File: src/rtl/ifu_lsu_rd_arbiter.sv
// Read arbiter that shares one memory read port between the IFU and the LSU.
// An order FIFO of {owner, araddr[2]} routes in-order memory responses back to the requester.
module ifu_lsu_rd_arbiter #(
  parameter int DEPTH    = 4,
  parameter int MAX_WAIT = 8
) (
  input  logic        clk,
  input  logic        rst_n,
  input  logic        ifu_arvalid,
  output logic        ifu_arready,
  input  logic [63:0] ifu_araddr,
  output logic        ifu_rvalid,
  input  logic        ifu_rready,
  output logic [1:0]  ifu_rresp,
  output logic [31:0] ifu_rdata,
  input  logic        lsu_arvalid,
  output logic        lsu_arready,
  input  logic [63:0] lsu_araddr,
  output logic        lsu_rvalid,
  input  logic        lsu_rready,
  output logic [1:0]  lsu_rresp,
  output logic [63:0] lsu_rdata,
  output logic        mem_arvalid,
  input  logic        mem_arready,
  output logic [63:0] mem_araddr,
  input  logic        mem_rvalid,
  output logic        mem_rready,
  input  logic [1:0]  mem_rresp,
  input  logic [63:0] mem_rdata
);

  localparam int PW = (DEPTH > 1) ? $clog2(DEPTH) : 1;
  localparam int CW = $clog2(DEPTH + 1);

  typedef enum logic [1:0] {
    IDLE   = 2'd0,
    AR_IFU = 2'd1,
    AR_LSU = 2'd2
  } ar_state_t;

  ar_state_t         state_r;
  ar_state_t         next_state_s;
  logic [3:0]        wait_cnt_r;
  logic [CW-1:0]     cnt_r;
  logic [PW-1:0]     wr_ptr_r;
  logic [PW-1:0]     rd_ptr_r;
  logic [DEPTH-1:0]  fifo_owner_r;   // 1 = IFU owns the entry
  logic [DEPTH-1:0]  fifo_addr2_r;

  logic fifo_full_s;
  logic fifo_empty_s;
  logic ifu_prio_s;
  logic grant_lsu_s;
  logic grant_ifu_s;
  logic push_s;
  logic pop_s;
  logic head_owner_s;
  logic head_addr2_s;

  assign fifo_full_s  = (cnt_r == CW'(DEPTH));
  assign fifo_empty_s = (cnt_r == {CW{1'b0}});
  assign ifu_prio_s   = ifu_arvalid && (wait_cnt_r >= 4'(MAX_WAIT));
  assign grant_lsu_s  = (state_r == IDLE) && !fifo_full_s && lsu_arvalid && !ifu_prio_s;
  assign grant_ifu_s  = (state_r == IDLE) && !fifo_full_s && ifu_arvalid && !grant_lsu_s;
  assign push_s       = (state_r != IDLE) && mem_arready;
  assign pop_s        = mem_rvalid && mem_rready;
  assign head_owner_s = fifo_owner_r[rd_ptr_r];
  assign head_addr2_s = fifo_addr2_r[rd_ptr_r];

  assign mem_arvalid  = (state_r != IDLE);
  assign ifu_arready  = (state_r == AR_IFU) && mem_arready;
  assign lsu_arready  = (state_r == AR_LSU) && mem_arready;

  // AR channel next-state: grant from IDLE, hold until the memory accepts
  always_comb begin
    next_state_s = state_r;
    case (state_r)
      IDLE: begin
        if (grant_lsu_s) begin
          next_state_s = AR_LSU;
        end else if (grant_ifu_s) begin
          next_state_s = AR_IFU;
        end else begin
          next_state_s = IDLE;
        end
      end
      AR_IFU, AR_LSU: begin
        if (mem_arready) begin
          next_state_s = IDLE;
        end else begin
          next_state_s = state_r;
        end
      end
      default: next_state_s = IDLE;
    endcase
  end

  // Response routing to the owner of the oldest outstanding read
  always_comb begin
    ifu_rvalid = 1'b0;
    lsu_rvalid = 1'b0;
    mem_rready = 1'b0;
    ifu_rdata  = head_addr2_s ? mem_rdata[63:32] : mem_rdata[31:0];
    lsu_rdata  = mem_rdata;
    ifu_rresp  = mem_rresp;
    lsu_rresp  = mem_rresp;
    if (!fifo_empty_s) begin
      if (head_owner_s) begin
        ifu_rvalid = mem_rvalid;
        mem_rready = ifu_rready;
      end else begin
        lsu_rvalid = mem_rvalid;
        mem_rready = lsu_rready;
      end
    end else begin
      mem_rready = 1'b0;
    end
  end

  // AR state, latched address and IFU starvation counter
  always_ff @(posedge clk or negedge rst_n) begin
    if (!rst_n) begin
      state_r    <= IDLE;
      mem_araddr <= 64'd0;
      wait_cnt_r <= 4'd0;
    end else begin
      state_r <= next_state_s;
      if (grant_lsu_s) begin
        mem_araddr <= lsu_araddr;
      end else if (grant_ifu_s) begin
        mem_araddr <= ifu_araddr;
      end
      if (grant_ifu_s) begin
        wait_cnt_r <= 4'd0;
      end else if (grant_lsu_s && ifu_arvalid && (wait_cnt_r != 4'd15)) begin
        wait_cnt_r <= wait_cnt_r + 4'd1;
      end
    end
  end

  // Order FIFO: push on AR handshake, pop on R handshake
  always_ff @(posedge clk or negedge rst_n) begin
    if (!rst_n) begin
      wr_ptr_r     <= {PW{1'b0}};
      rd_ptr_r     <= {PW{1'b0}};
      cnt_r        <= {CW{1'b0}};
      fifo_owner_r <= {DEPTH{1'b0}};
      fifo_addr2_r <= {DEPTH{1'b0}};
    end else begin
      if (push_s) begin
        fifo_owner_r[wr_ptr_r] <= (state_r == AR_IFU);
        fifo_addr2_r[wr_ptr_r] <= mem_araddr[2];
        wr_ptr_r               <= wr_ptr_r + PW'(1);
      end
      if (pop_s) begin
        rd_ptr_r <= rd_ptr_r + PW'(1);
      end
      case ({push_s, pop_s})
        2'b10:   cnt_r <= cnt_r + CW'(1);
        2'b01:   cnt_r <= cnt_r - CW'(1);
        default: cnt_r <= cnt_r;
      endcase
    end
  end

endmodule

File: config.mk
export PLATFORM = asap7
export DESIGN_NAME = ifu_lsu_rd_arbiter
export DESIGN_NICKNAME = d
export VERILOG_FILES = /design/src/rtl/ifu_lsu_rd_arbiter.sv
export SDC_FILE = /design/constraint.sdc
export NUM_CORES = 1
export LEC_CHECK = 0
export ABC_AREA = 1
export BUFFER_PORTS_ARGS = -buffer_cell BUFx2_ASAP7_75t_R
export CAP_MARGIN = 20
export CORE_AREA = 1 1 14.6 17.5
export CORNER = BC
export CTS_BUF_LIST = BUFx8_ASAP7_75t_R
export DETAILED_ROUTE_END_ITERATION = 8
export DIE_AREA = 0 0 15.6 18.5
export GPL_ROUTABILITY_DRIVEN = 0
export HOLD_SLACK_MARGIN = 2.0
export PLACE_DENSITY = 0.69
export SLEW_MARGIN = 20
export SYNTH_ARGS = -nofsm -noshare
export SYNTH_HDL_FRONTEND = slang
export SYNTH_SLANG_ARGS = --single-unit
File: constraint.sdc
# times in ps, capacitances in fF
create_clock -name clk -period 640 [get_ports clk]
set_input_delay 96 -clock clk [delete_from_list [all_inputs] [get_ports clk]]
set_output_delay 96 -clock clk [all_outputs]
set_load 2 [all_outputs]
# == Yosys cells after proc, flatten, opt, wreduce, memory -nomap -nowiden ==
# Cells that the tools add are included.
# W data, S select, Z words.
# classes
reduce_logical,23
magnitude_cmp,4
eq_ne,7
n_mux,24
n_addsub,5
# ops
operator,n
$mux W64,2
$mux W32,1
$logic_and A1 B1 Y1,13
$mux W1,10
$bwmux W4,2
$mux W4,2
$reduce_bool A2 Y1,4
$lt A2 B3 Y1 const B,2
$pmux W3 S2,1
$add A2 B1 Y2 const B,2
$add A4 B1 Y4 const B,1
$bmux W1 S2,2
$eq A2 B1 Y1 const B,2
$eq A2 B2 Y1 const B,2
$ge A4 B4 Y1 const B,1
$mux W2,2
$ne A4 B4 Y1 const B,1
$pmux W2 S2,1
$add A3 B1 Y3 const B,1
$eq A3 B3 Y1 const B,1
$logic_not A1 Y1,3
$logic_not A3 Y1,1
$sub A3 B1 Y3 const B,1
$demux W1 S2,1
other kinds (4),4
# word_totals
output_inout_bits,170
word_cells,71
in_bits,202
ff_bits,85

# == Depth between registers and ports, before layout ==
# depth
word_depth,10
depth_mapped,10
ltp_nobuf,9

# == Worst setup path after synthesis ==
# Ideal clock, no wire load.
# synth_path
path_type,flip-flop to output port
startpoint,register rd_ptr_r[0]
endpoint,output ifu_rdata[10]
path_slack_ps,356.2
stages_incl_launch_ff,9
t_arrival_ps,187.8
required_time_ps,544.0
path_buffers,2
cell_sequence,DFFASRHQNx1 -> INVx2 -> AO21x1 -> AO21x1 -> AND2x2 -> BUFx3 -> BUFx3 -> NOR2x1 -> AO21x1
# synth_via
elab_chain_cells,3
# synth_lines
element,line,source
"start, declared",46,logic [PW-1:0] rd_ptr_r;
"start signal, assigned",145,rd_ptr_r <= {PW{1'b0}};
"start signal, assigned",156,rd_ptr_r <= rd_ptr_r + PW'(1);
$bmux W1 S2,68,assign head_addr2_s = fifo_addr2_r[rd_ptr_r];
$mux W1 (implied by the code),68,
$mux W32,103,ifu_rdata = head_addr2_s ? mem_rdata[63:32] : mem_rdata[31:0];
"end, declared",15,"output logic [31:0] ifu_rdata,"
# Every way passes these cells. The select of a mux whose other input is x is not followed.

# == Final worst setup path ==
# layout_path
startpoint,register rd_ptr_r[1]
endpoint,output ifu_rdata[25]
# The elaborated chain is that of the path after synthesis.

==> impl_metrics.yaml <==
layout:
  antenna_cells: 0
  fin_util_pct: 52.1
  stdcell_count: 1158
  fin_nets: 1235
  area_growth_pct: 31.9
  drive_above_1_share_pct: 39.1
sta:
  max_freq_mhz: 2290
  setup_violations: 0
  slew_headroom_pct: 32.8
  finalHoldViolCount: 0
  rsz0062_at_grt: "false"
  period_needed_ps: 436
  fin_crit_sh_pct: 68.1
  tns_ps: 0
  worst_pin_slew_ps: 215
  slew_violations: 0
  finalClockSkew_ps: 2.98
  finalWorstSetupSlack_ps: 204
global_routing:
  grt_pass1_wl_mm: 3.54
  grt_max_degree: 78
  track_usage_pct: 9.45
  grt_overflow: 0
  grt_pass1_vias: 7008
detailed_routing:
  wl_per_cell_um: 1.97
  vias: 7261
  drc_errors: 0
  first_pass_iters: 4
  drt-initial-drc-count: 124
  vias_per_cell: 6.27
  antenna_left: 0
  finalWirelength_mm: 2.28
critical_path:
  required_ps: 544
  cp-end-kind: "output pin"
  path_common_cell: "AO21x1"
  critPathMaxFanout: 64
  path_buf_inv: 2
  cp-start-kind: "flop"
  cp.arrival_ps: 340
  cpMaxStageDelayCell: "AND2x2"
  worstPathCellList: "INVx1, AO21x1, AO21x1, AND2x2, NOR2x1, AO21x1, BUFx2"
  crit_family: "simple AND/OR/NAND/NOR gates"
  critical-path-max-stage-delay_ps: 87
  worstSetupPathType: "flop to output pin"
die:
  dieArea_um2: 289
  dieWidth_um: 15.6
  core_area_um2: 220
  start_util_pct: 39.5
  rows: 60
  die_h_um: 18.5
  top_level_ports: 372
yosys:
  ys_ff_latch: 85
  avgSynthCellArea_um2: 0.128
  synthFlopType: "DFFASRHQNx1"
  yosysWarningCount: 1
  synth_most_common_cell: "OAI21x1"
  netlist_instances: 678
  yosysUniqueCellTypes: 24
  ys_async_sr_fraction_pct: 100
  ys_seq_area_share_pct: 37.1
  ys_top_cells_by_count: "139 x OAI21x1, 121 x INVx1, 88 x BUFx2"
  synth_top_area_share_pct: 37.1
  syn_area_um2: 86.8
  synth_area_leaders: "DFFASRHQNx1 37%, OAI21x1 19%, AOI22x1 11%, BUFx2 7.4%, INVx1 6.1%"
  synth_top_cell_by_area: "DFFASRHQNx1"
clock_tree:
  clk_latency_ps: 41
  post-cts-setup-buffer-count: 0
  clockRootBuffer: "BUFx8"
  cts.htree.levels: 3
  cts-resized-gates: 0
  clockBufferDepth: 2
  holdBufCountCts: 0
  cts_tree: "built"
  path_clk_slew_ps: 13
  cts-buffers-inserted: 9
  clock-sinks: 85
place:
  pre_cts_ws_ps: 256
  place_inst: 1142
  port_buffers: 365
  place_hpwl_mm: 1.84
flow_run:
  drv_cap: 0
power:
  power_density_nw_per_um2: 14800
  p_total_uw: 1690
  ir_drop_v: 0.00365
  leakage_uw: 0.0522
hold_path:
  hold_class: "flop to flop"
outcome:
  status: "complete, no violations"
## report_power, final
group / internal, µW / switching (µW)
Combinational: 470 / 664
Sequential: 362 / 54.9
Clock: 67.5 / 71.9
Total: 900 / 790
## placed cells by master, fill, tap and decap left out, types with 2 or more instances in the layout
master and n:
DFFASRHQNx1 85, BUFx8 9, AO21x2 2, NAND3x1 3
AOI22x1 65, XOR2x2 5, AND2x2 8, NAND2x2 2
NAND2x1 11, TIEHIx1 85, AOI21x1 6, NOR2x2 2
AO21x1 46, AND3x1 9, BUFx3 5, NOR2x1 56
BUFx2 365, OAI21x1 139, INVx1 124, INVx2 3
INVx4 3
## layout make-up
type                    count  area [µm²]
fillers                  1254         105
multi-input cells         358        40.4
flip-flops and latches     85        32.2
repair buffers            371        27.2
inverters                 123        5.44
tie cells                  85        3.72
well taps                 120        3.50
clock buffers               9        1.57
clock inverters             7       0.423
## kinds of logic after synthesis
kind of cell,after synthesis,share of synthesized area [%]
AOI/OAI and AO/OA,259,35.4
xor gates and xnor gates,6,1.13
buffers and inverters,234,16.4
DFF,85,37.1
other,1,0.0504
and+or+nand+nor,93,9.91
## per-stage QoR
stage | area, µm² | hold WS (ps)
5_1_grt | 114 | 47.0
3_5_place_dp | 112 | 45.0
6_report | 114 | 45.3
4_1_cts | 114 | 45.3
3_3_place_gp | 112 | 44.6
2_1_floorplan | 90.5 | 43.4
## state kept, by name, summed over array words and instances, names as in the netlist
signal,cells
rd_ptr_r,2
cnt_r,3
wr_ptr_r,2
wait_cnt_r,4
state_r,2
fifo_addr2_r,4
fifo_owner_r,4
mem_araddr,64
## layer usage
| metal | global-route usage, % | routed length [µm] | vias up |
|---|---|---|---|
| M1 | - | - | 2764 |
| M2 | 19.5 | 754 | 3727 |
| M3 | 17.2 | 985 | 596 |
| M4 | 5.73 | 360 | 172 |
| M5 | 4.58 | 180 | 2 |
| M6 | 0 | 0 | 0 |
| M7 | 0 | 0 | - |
## worst paths after layout
path | start | slack, ps | cells after the start | endpoint
hold reg to reg | cnt_r[0] | 45 | 1 | cnt_r[0]
min in group asynchronous | rst_n | 67 | 1 | mem_araddr[34]
hold / removal | cnt_r[0] | 45 | 1 | cnt_r[0]
setup / recovery | rd_ptr_r[1] | 204 | 7 | ifu_rdata[25]
setup reg to reg | cnt_r[0] | 275 | 8 | mem_araddr[16]
max in group asynchronous | rst_n | 455 | 2 | mem_araddr[15]
Power figures use the tool's default switching activity.
